===== config.mk =====
export PLATFORM = asap7
export DESIGN_NAME = decode_stage
export DESIGN_NICKNAME = d
export VERILOG_FILES = /design/src/rtl/crypto_isa_pkg.sv /design/src/rtl/decode_fifo.sv /design/src/rtl/decode_stage.sv
export SDC_FILE = /design/constraint.sdc
export NUM_CORES = 1
export LEC_CHECK = 0
export BUFFER_PORTS_ARGS = -buffer_cell BUFx4_ASAP7_75t_R
export CAP_MARGIN = 20
export CORE_MARGIN = 2
export CORE_UTILIZATION = 55
export CORNER = TC
export CTS_BUF_LIST = BUFx2_ASAP7_75t_R
export DETAILED_ROUTE_END_ITERATION = 8
export GPL_TIMING_DRIVEN = 0
export PLACE_DENSITY = 0.9
export RECOVER_POWER = 25
export SLEW_MARGIN = 20
export SYNTH_ARGS = -nofsm -noshare
export SYNTH_HDL_FRONTEND = slang
export SYNTH_SLANG_ARGS = --single-unit

===== constraint.sdc =====
# times in ps, capacitances in fF
create_clock -name clk -period 459 [get_ports clk]
set_input_delay 114.75 -clock clk [delete_from_list [all_inputs] [get_ports clk]]
set_output_delay 114.75 -clock clk [all_outputs]
set_load 0.5 [all_outputs]

===== src/rtl/crypto_isa_pkg.sv =====
`default_nettype none
// ============================================================================
// Module      : crypto_isa_pkg
// Description : Instruction-set constants for the mini crypto processor:
//               opcode values, field-width defaults and the packed record of
//               decode flags that travels with each buffered instruction.
// Revision    : 1.0 - initial release
// ============================================================================
package crypto_isa_pkg;

    // Opcode values
    localparam int OP_NOP    = 0;
    localparam int OP_ADD    = 1;
    localparam int OP_XORENC = 6;
    localparam int OP_JMP    = 7;

    // Highest legal opcode; anything above it is trapped by execute
    localparam int OPC_MAX_DEF = 7;

    // Field-width defaults
    localparam int INSTR_W_DEF = 16;
    localparam int OPC_W_DEF   = 4;
    localparam int REG_W_DEF   = 4;
    localparam int DEPTH_DEF   = 2;
    localparam int CNT_W_DEF   = 8;

    // Classification flags stored alongside the raw instruction word
    typedef struct packed {
        logic illegal;
        logic is_jump;
        logic is_crypto;
    } dec_flags_t;

    localparam int FLAGS_W = $bits(dec_flags_t);

endpackage
`default_nettype wire


===== src/rtl/decode_fifo.sv =====
`default_nettype none
// ============================================================================
// Module      : decode_fifo
// Description : Generic synchronous FIFO with synchronous flush and
//               asynchronous active-low reset. Read data is the current head
//               (show-ahead). Pointers wrap modulo DEPTH, so DEPTH need not be
//               a power of two.
// Ports       : clk, rst_n        - clock / async active-low reset
//               flush             - discard all entries on the next edge
//               push, wdata       - write request (ignored when full)
//               pop               - remove head (ignored when empty)
//               rdata             - head entry
//               full, empty, count- occupancy status
// Revision    : 1.0 - initial release
// ============================================================================
module decode_fifo #(
    parameter  int WIDTH = 19,
    parameter  int DEPTH = 2,
    localparam int CW    = $clog2(DEPTH + 1)
) (
    input  logic             clk,
    input  logic             rst_n,
    input  logic             flush,
    input  logic             push,
    input  logic [WIDTH-1:0] wdata,
    input  logic             pop,
    output logic [WIDTH-1:0] rdata,
    output logic             full,
    output logic             empty,
    output logic [CW-1:0]    count
);

    localparam int PTR_W = (DEPTH > 1) ? $clog2(DEPTH) : 1;

    logic [WIDTH-1:0] r_mem [DEPTH];
    logic [PTR_W-1:0] r_wr_ptr;
    logic [PTR_W-1:0] r_rd_ptr;
    logic [CW-1:0]    r_count;

    logic w_do_push;
    logic w_do_pop;

    // Explicit wrap keeps non-power-of-two depths correct
    function automatic logic [PTR_W-1:0] f_next(input logic [PTR_W-1:0] p);
        return (p == PTR_W'(DEPTH - 1)) ? '0 : p + 1'b1;
    endfunction

    assign full      = (r_count == CW'(DEPTH));
    assign empty     = (r_count == '0);
    assign count     = r_count;
    assign rdata     = r_mem[r_rd_ptr];
    assign w_do_push = push && !full;
    assign w_do_pop  = pop && !empty;

    // Storage needs no reset: an entry is only visible once counted
    always_ff @(posedge clk) begin
        if (w_do_push && !flush) begin
            r_mem[r_wr_ptr] <= wdata;
        end
    end

    always_ff @(posedge clk or negedge rst_n) begin
        if (!rst_n) begin
            r_wr_ptr <= '0;
            r_rd_ptr <= '0;
            r_count  <= '0;
        end else if (flush) begin
            r_wr_ptr <= '0;
            r_rd_ptr <= '0;
            r_count  <= '0;
        end else begin
            if (w_do_push) begin
                r_wr_ptr <= f_next(r_wr_ptr);
            end
            if (w_do_pop) begin
                r_rd_ptr <= f_next(r_rd_ptr);
            end
            case ({w_do_push, w_do_pop})
                2'b10:   r_count <= r_count + 1'b1;
                2'b01:   r_count <= r_count - 1'b1;
                default: r_count <= r_count;
            endcase
        end
    end

endmodule
`default_nettype wire


===== src/rtl/decode_stage.sv =====
`default_nettype none
// ============================================================================
// Module      : decode_stage
// Description : Pipelined instruction decode. Accepted words are classified
//               (illegal / jump / crypto) on entry and buffered, together with
//               their flags, in a small FIFO in front of execute. A saturating
//               counter tracks accepted illegal instructions.
// Ports       : clk, rst_n            - clock / async active-low reset
//               in_valid/in_ready     - fetch-side handshake
//               in_instr              - [opcode | reg1 | reg2 | imm]
//               flush                 - drop all buffered entries
//               out_valid/out_ready   - execute-side handshake
//               out_opcode/reg1/reg2/imm, out_illegal/is_jump/is_crypto
//                                     - head entry, zero when out_valid = 0
//               illegal_count         - saturating illegal-accept count
// Revision    : 1.0 - initial release
// ============================================================================
module decode_stage
    import crypto_isa_pkg::*;
#(
    parameter  int INSTR_W = INSTR_W_DEF,
    parameter  int OPC_W   = OPC_W_DEF,
    parameter  int REG_W   = REG_W_DEF,
    parameter  int DEPTH   = DEPTH_DEF,
    parameter  int OPC_MAX = OPC_MAX_DEF,
    parameter  int CNT_W   = CNT_W_DEF,
    localparam int IMM_W   = INSTR_W - OPC_W - 2 * REG_W
) (
    input  logic               clk,
    input  logic               rst_n,
    input  logic               in_valid,
    output logic               in_ready,
    input  logic [INSTR_W-1:0] in_instr,
    input  logic               flush,
    output logic               out_valid,
    input  logic               out_ready,
    output logic [OPC_W-1:0]   out_opcode,
    output logic [REG_W-1:0]   out_reg1,
    output logic [REG_W-1:0]   out_reg2,
    output logic [IMM_W-1:0]   out_imm,
    output logic               out_illegal,
    output logic               out_is_jump,
    output logic               out_is_crypto,
    output logic [CNT_W-1:0]   illegal_count
);

    localparam int ENTRY_W = INSTR_W + FLAGS_W;
    localparam int FCNT_W  = $clog2(DEPTH + 1);

    localparam logic [OPC_W-1:0] C_OPC_MAX = OPC_W'(OPC_MAX);
    localparam logic [OPC_W-1:0] C_OP_JMP  = OPC_W'(OP_JMP);
    localparam logic [OPC_W-1:0] C_OP_XENC = OPC_W'(OP_XORENC);

    logic [OPC_W-1:0]   w_in_opcode;
    dec_flags_t         w_in_flags;
    logic               w_push;
    logic               w_pop;
    logic               w_full;
    logic               w_empty;
    logic [FCNT_W-1:0]  w_fcount;
    logic [ENTRY_W-1:0] w_head;
    dec_flags_t         w_head_flags;
    logic [INSTR_W-1:0] w_head_instr;
    logic [CNT_W-1:0]   r_illegal_count;

    // Classify on entry; the flags are stored so the head is never re-decoded
    assign w_in_opcode          = in_instr[INSTR_W-1 -: OPC_W];
    assign w_in_flags.illegal   = (w_in_opcode > C_OPC_MAX);
    assign w_in_flags.is_jump   = (w_in_opcode == C_OP_JMP);
    assign w_in_flags.is_crypto = (w_in_opcode == C_OP_XENC);

    // Full and count describe the same condition; both gate acceptance so the
    // handshake reads directly as "room left in the buffer"
    assign in_ready  = !w_full && (w_fcount < FCNT_W'(DEPTH));
    assign out_valid = !w_empty;
    assign w_push    = in_valid && in_ready;
    assign w_pop     = out_valid && out_ready;

    decode_fifo #(
        .WIDTH (ENTRY_W),
        .DEPTH (DEPTH)
    ) u_fifo (
        .clk   (clk),
        .rst_n (rst_n),
        .flush (flush),
        .push  (w_push),
        .wdata ({w_in_flags, in_instr}),
        .pop   (w_pop),
        .rdata (w_head),
        .full  (w_full),
        .empty (w_empty),
        .count (w_fcount)
    );

    assign {w_head_flags, w_head_instr} = w_head;

    // Head fields are forced to zero whenever no entry is presented
    always_comb begin
        out_opcode    = '0;
        out_reg1      = '0;
        out_reg2      = '0;
        out_imm       = '0;
        out_illegal   = 1'b0;
        out_is_jump   = 1'b0;
        out_is_crypto = 1'b0;
        if (out_valid) begin
            out_opcode    = w_head_instr[INSTR_W-1 -: OPC_W];
            out_reg1      = w_head_instr[INSTR_W-OPC_W-1 -: REG_W];
            out_reg2      = w_head_instr[IMM_W+REG_W-1 -: REG_W];
            out_imm       = w_head_instr[IMM_W-1:0];
            out_illegal   = w_head_flags.illegal;
            out_is_jump   = w_head_flags.is_jump;
            out_is_crypto = w_head_flags.is_crypto;
        end
    end

    // Counts every accepted illegal word, including one dropped by a
    // same-cycle flush; only reset clears it
    always_ff @(posedge clk or negedge rst_n) begin
        if (!rst_n) begin
            r_illegal_count <= '0;
        end else if (w_push && w_in_flags.illegal &&
                     (r_illegal_count != {CNT_W{1'b1}})) begin
            r_illegal_count <= r_illegal_count + 1'b1;
        end
    end

    assign illegal_count = r_illegal_count;

endmodule
`default_nettype wire

Yosys cells after proc, flatten, opt, wreduce, memory -nomap -nowiden. Memories as Yosys holds them, arrays and structs flattened. Cells that the tools add are included.

Add/sub/neg operators: 5. Mux-type cells: 17. Order comparisons: 2. Equality and inequality tests: 6. Reductions and logical operators: 15.

Operator list (number): 4-bit 2-to-1 mux (4); 1-bit 2-to-1 mux (11); 8-bit by 1-bit adder with 8-bit output, second input constant (1); 4-bit by 3-bit equality test with 1-bit output, second input constant (2); 1-bit logical AND (8); 8-bit inequality test, second input constant (1); 2-bit equality test, second input constant (2); 4-bit by 3-bit greater-than comparator with 1-bit output, second input constant (1); 2-bit one-hot mux with 2 select lines (1); 2-bit nonzero test (2); 1-bit logical NOT (3); 3-bit nonzero test (1); 1-bit adder, second input constant (2); 2-bit by 1-bit adder with 2-bit output, second input constant (1); 2-bit by 1-bit equality test with 1-bit output, second input constant (1); 2-bit logical NOT (1); 2-bit < comparator, second input constant (1); 2-bit 2-to-1 mux (1); 2-bit by 1-bit subtractor with 2-bit output, second input constant (1).

Memories kept: 1. Logic and storage cells: 50. Bits in registers: 12. RAM bits: 38. Input port bits: 21.

Memory list: u_fifo.r_mem (depth 2, width 19, read ports 1, clocked after Yosys merged registers in 0, wr ports 1, RTL line decode_fifo.sv:35) `logic [WIDTH-1:0] r_mem [DEPTH];`.

Longest topological paths before layout. Gate-level depths: netlist of the first run.

Depth in word-level cells: 8. Mapped depth: 7. Gate-level depth less buffers: 4.

By module. Synthesis of the first run repeated with hierarchy kept, for this count alone.

Cell total of the unflattened synthesis: 309. Area, all modules: 37.791 µm².

Modules (own cells, without submodules): decode_fifo (times used 1, cells each 236, seq. area each 12.597 µm², area each 29.116 µm²); decode_stage (times used 1, cells each 73, seq. area each 3.033 µm², area each 8.675 µm²).

Worst setup path after synthesis of the first run. No wires, ideal clock.

Path kind: register to output. From: register u_fifo.r_rd_ptr. To: output port out_imm[0]. Arrival time: 184.5 ps. Stages on the path, launching flop included: 5. Slack: 159.7 ps. Buffers on the path: 2. Cell sequence: DFFASRHQNx1 > BUFx2 > BUFx2 > NAND2x1 > OA211x2.

Longest elaborated chain between the ends: 2.

RTL lines: start, declared (RTL line decode_fifo.sv:37) `logic [PTR_W-1:0] r_rd_ptr;`; start signal, assigned (RTL line decode_fifo.sv:76) `r_rd_ptr <= f_next(r_rd_ptr);`; memory read 2 x 19 bit; 4-bit 2-to-1 mux (RTL line decode_stage.sv:106) `if (out_valid) begin`; end, declared (RTL line decode_stage.sv:40) `output logic [IMM_W-1:0] out_imm,`.

Every way passes these cells.

Final worst setup path of the first run. Ends and elaborated chain as after synthesis.

==> results.json, run 1 <==
{
  "dp_hpwl_um": 469,
  "worstSetupStartpoint": "u_fifo.r_rd_ptr",
  "track_usage_pct": 5.65,
  "die_x_um": 11.7,
  "antenna_cells": 0,
  "clkTransAtPathRegs_ps": 43,
  "place_area_um2": 39.9,
  "synth_top_cell_by_area": "DFFHQNx1",
  "startpoint_type": "flop",
  "ys_seq_area_share_pct": 45.8,
  "synth_top_area_share_pct": 32.0,
  "drtIter0Drc": 63,
  "htree_levels": 2,
  "wl_per_cell_um": 1.68,
  "pin_count": 50,
  "tritoncts": "built",
  "outcome": "finished, final reports clean",
  "worstPathMaxFanout": 10,
  "worstReg2RegStart": "u_fifo.count[1]",
  "crit_path_end_kind": "output port",
  "drv_slew": 0,
  "ir_drop_uv": 2070,
  "synth_area_um2": 32.8,
  "cts_resized": 0,
  "drive_above_1_share_pct": 33.4,
  "tns_ps": 0,
  "synth-async-reset-ratio_pct": 25.0,
  "hp-class": "flop to flop",
  "die_area_um2": 138,
  "worstHoldStart": "u_fifo.r_mem[0][16]",
  "arrival_ps": 294,
  "switching_power_uw": 118,
  "post-route-period-util_pct": 89.0,
  "rows": 28,
  "drtAntennaViolNets": 0,
  "clockBufferDepth": 2,
  "pwr-share-comb_pct": 33.8,
  "vias": 2266,
  "cts_buffers": 5,
  "synth_most_common_cell": "NOR2x1",
  "p_per_area_nw_per_um2": 9800,
  "clock-sinks": 48,
  "n_fill_cell": 318,
  "grt_pass1_vias": 2148,
  "synthTopCellsByCount": "NOR2x1, AO21x1, DFFHQNx1",
  "netlist_top_cells_area": "DFFHQNx1, DFFASRHQNx1, NOR2x1",
  "drc": 0,
  "power_leakage_uw": 0.0334,
  "drt-total-wl_um": 623,
  "initial_core_util_pct": 56.7,
  "area_growth_pct": 22.1,
  "drt_pass1_iterations": 4,
  "die_y_um": 11.7,
  "top_layer": "M5",
  "skew_ps": 5.96,
  "critPathRequiredTime_ps": 344,
  "synth_ff_type": "DFFHQNx1",
  "period_needed_ps": 409,
  "pwr-share-seq_pct": 52.5,
  "hold_viol": 0,
  "core_um2": 58.0,
  "max_freq_mhz": 2450,
  "dr_wl_m3_um": 286,
  "worstMarginPinSlew_ps": 58.0,
  "grt_max_degree": 15,
  "rsz0062_at_grt": "false",
  "swShare_pct": 30.1,
  "critPathKind": "flop to output port",
  "nets": 334,
  "cts_hold_buf": 0,
  "postSynthCellCount": 247,
  "vias_per_cell": 6.12,
  "io_buffers": 48,
  "ys_ff_latch": 48,
  "place_congestion": 0.550,
  "intPower_uw": 275,
  "synth_cell_types": 25,
  "maxCapViolCount": 0,
  "synth.avg_cell_area_um2": 0.133,
  "insertion_delay_ps": 57,
  "power_uw": 393,
  "grt_pass1_wl_mm": 1.01,
  "setup_violations": 0,
  "stdcell_area_um2": 40.1,
  "power.share.clock_pct": 13.7,
  "cts.root.buffer_cell": "BUFx2",
  "wl_m2_um": 226,
  "ys.warnings.count": 1,
  "slew_headroom_pct": 81.9,
  "grt_overflow": 0,
  "postCtsSetupBuffers": 0,
  "m4WireLength_um": 69
}
final timing paths:
kind | endpoint | slack (ps) | cells past startpoint
max reg2reg | u_fifo.r_mem[1][7] | 180 | 6
min | u_fifo.r_mem[0][16] | 51 | 1
max in group asynchronous | u_fifo.r_rd_ptr | 386 | 1
min in group asynchronous | illegal_count[1] | 51 | 1
max | out_imm[0] | 50 | 5
min reg2reg | u_fifo.r_mem[0][16] | 51 | 1
per-layer routing:
metal,GRT usage [%],vias to the layer above
M7,0,-
M4,2.69,30
M3,10.4,133
M1,-,917
M5,2.82,0
M2,11.8,1186
M6,0,0
cell families (layout without fill, tap and decap cells):
kind of cell	count (synthesis)	after routing	share of synthesized area [%]
buffers and inverters	49	105	10.2
flip-flops	48	48	45.8
other	1	12	0.133
AO/OA/AOI/OAI	64	64	19.5
XOR/XNOR	5	5	2.44
AND/OR/NAND/NOR	80	80	21.9
metrics by stage:
stage | std cells | hold WS, ps | setup WS, ps | utilization [%]
final | 370 | 50.7 | 50.4 | 69.2
after global routing | 370 | 48.2 | 36.9 | 69.2
after CTS | 370 | 48.7 | 45.9 | 69.7
after detailed placement | 362 | 52.4 | 116 | 68.8
after global placement | 362 | 52.1 | 120 | 68.8
after floorplan | 258 | 50.9 | 160 | -
layout by cell type, fill, tap and decap left out, drive strengths merged:
master	n
BUF	71
NOR2	39
AO21	36
DFFHQN	36
INV	34
NAND2	23
OA211	18
DFFASRHQN	12
TIEHI	12
OR4	5
AND2	5
XNOR2	5
OA21	4
AND3	4
OAI21	3
AND4	2
OR5	1
OR3	1
OAI22	1
AOI21	1
AO221	1
worst max-delay path, cell delays in order, from the launching register on:
cell,delay [ps]
DFFASRHQNx1,66
BUFx2,42
BUFx2,50
NAND2x1,13
OA211x2,38
BUFx4,26
registers in the layout, summed over array words and instances (netlist names):
signal and cells:
illegal_count 8, u_fifo.r_wr_ptr 1, u_fifo.r_rd_ptr 1, u_fifo.r_mem 36
u_fifo.count 2
final cells by class:
| cell class | count | area [um^2] | area share, % |
|---|---|---|---|
| multi-input cells | 149 | 14.3 | 35.8 |
| well taps | 56 | 1.63 | 4.07 |
| clock buffers | 6 | 0.437 | 1.09 |
| flip-flops and latches | 48 | 15.0 | 37.5 |
| tie cells | 12 | 0.525 | 1.31 |
| clock inverters | 2 | 0.131 | 0.327 |
| repair buffers | 48 | 4.87 | 12.1 |
| inverters | 32 | 1.40 | 3.49 |
| plain buffers | 17 | 1.74 | 4.32 |
power by group through the flow:
| stage | Sequential, uW | Combinational (uW) | Clock (uW) |
|---|---|---|---|
| finish | 206 | 133 | 53.9 |
| global route | 209 | 141 | 57.9 |
| CTS | 206 | 135 | 54.8 |
| detailed placement | 211 | 135 | 0 |
| global placement | 211 | 133 | 0 |
| floorplan | 208 | 94.6 | 0 |
(Power assumes the default switching activity.)
==> run 2: changes to the inputs <==
- RECOVER_POWER: 25 -> not set
==> results.json, run 2 (synthesis results as in run 1) <==
{
  "core_um2": 58.0,
  "finish.utilization_pct": 69.7,
  "vias_per_cell": 6.14,
  "pin_count": 50,
  "worstMarginPinSlew_ps": 58.0,
  "clockBufferDepth": 2,
  "drt_pass1_iterations": 4,
  "clock-sinks": 48,
  "layout_commonest_cell": "BUFx4",
  "rsz0062_at_grt": "false",
  "rrSetupSlack_ps": 208,
  "area_growth_pct": 23.1,
  "layout_common_cells": "BUFx4, NOR2x1, AO21x1, DFFHQNx1, INVx1",
  "n_fill_cell": 314,
  "crit_path_cell_trace": "BUFx2 > BUFx2 > NAND2x1 > OA211x2 > BUFx4",
  "critPathKind": "flop to output port",
  "arrival_ps": 294,
  "drtIter0Drc": 61,
  "cts_resized": 0,
  "post-route-period-util_pct": 89.1,
  "largest_reg_flops": 36,
  "cts_buffers": 5,
  "vias": 2273,
  "path_buf_inv": 3,
  "top_register": "u_fifo.r_mem",
  "multi_input_area_um2": 14.4,
  "outcome": "finished, final reports clean",
  "power_leakage_uw": 0.0343,
  "tns_ps": 0,
  "r2r_end": "illegal_count[5]",
  "drive_above_1_share_pct": 33.4,
  "die_y_um": 11.7,
  "hp-class": "input port to async pin",
  "postCtsSetupBuffers": 0,
  "grt_pass1_wl_mm": 1.01,
  "htree_levels": 2,
  "period_needed_ps": 409,
  "critPathMaxStageDelay_ps": 66,
  "p_per_area_nw_per_um2": 9750,
  "drv_slew": 0,
  "maxCapViolCount": 0,
  "cp-endpoint": "out_imm[0]",
  "place_congestion": 0.550,
  "cp_top_family": "buffers and inverters",
  "slowest_stage": "DFFASRHQNx1",
  "area.sequential_um2": 15.0,
  "cts.root.buffer_cell": "BUFx2",
  "drc": 0,
  "grt_max_degree": 15,
  "drt-total-wl_um": 623,
  "insertion_delay_ps": 58,
  "worstSetupStartpoint": "u_fifo.r_rd_ptr",
  "reg2reg_depth": 4,
  "rows": 28,
  "crit_path_end_kind": "output port",
  "worstReg2RegStart": "illegal_count[0]",
  "critPathRequiredTime_ps": 344,
  "cts_hold_buf": 0,
  "track_usage_pct": 5.65,
  "antenna_cells": 0,
  "ir_drop_uv": 2070,
  "die_area_um2": 138,
  "startpoint_type": "flop",
  "setup_violations": 0,
  "slew_headroom_pct": 81.9,
  "cp.depth": 5,
  "clkTransAtPathRegs_ps": 41,
  "grt_pass1_vias": 2148,
  "max_freq_mhz": 2450,
  "cpMostUsedCell": "BUFx2",
  "worstPathMaxFanout": 10,
  "io_buffers": 48,
  "skew_ps": 5.93,
  "initial_core_util_pct": 56.7,
  "wl_per_cell_um": 1.68,
  "grt_overflow": 0,
  "nets": 334,
  "tritoncts": "built",
  "hold_viol": 0,
  "dp_hpwl_um": 469,
  "die_x_um": 11.7,
  "drtAntennaViolNets": 0
}
## run 2: cell count changes in the layout (fill, tap and decap cells not counted)
| cell | delta |
|---|---|
| AND2x2 | -1 |
| AND2x4 | +1 |
| BUFx4 | +1 |
| BUFx6f | +3 |
| BUFx2 | -4 |
## run 2: area by class of cell
| class | instances | area share (%) |
|---|---|---|
| multi-input cells | 149 | 35.6 |
| well taps | 56 | 4.04 |
| inverters | 32 | 3.46 |
| tie cells | 12 | 1.30 |
| repair buffers | 48 | 12.1 |
| plain buffers | 17 | 4.83 |
| clock buffers | 6 | 1.08 |
| flip-flops and latches | 48 | 37.2 |
| clock inverters | 2 | 0.325 |
## run 2: worst min-delay path by stage
stage	cells after the start	endpoint
detailed placement	1	u_fifo.r_mem[0][16]
finish	1	illegal_count[1]
CTS	1	illegal_count[2]
floorplan	1	u_fifo.r_mem[0][16]
global route	1	illegal_count[1]
global placement	1	u_fifo.r_mem[0][16]
## run 2: metal layers
metal,routed length (um),up-vias,global-route usage [%]
M5,41,0,2.82
M2,226,1193,11.8
M7,0,-,0
M4,69,30,2.69
M1,-,917,-
M6,0,0,0
M3,285,133,10.4
## run 2: where the power goes
part / internal (uW) / total, uW / leakage, uW / switching (uW)
registers: 177 / 206 / 0.0103 / 29.8
logic: 84.2 / 134 / 0.0235 / 49.6
clock network: 14.8 / 53.9 / 0.000537 / 39.2
## run 2: metrics by stage
step	power, uW	hold WS, ps	area, um^2	worst slack [ps]	std cells
after floorplan	303	50.9	33.3	160	258
after global placement	344	52.1	39.9	120	362
after detailed placement	347	52.4	39.9	116	362
after CTS	397	48.7	40.4	45.9	370
after global routing	409	46.9	40.4	36.9	370
final	394	50.2	40.4	50.0	370
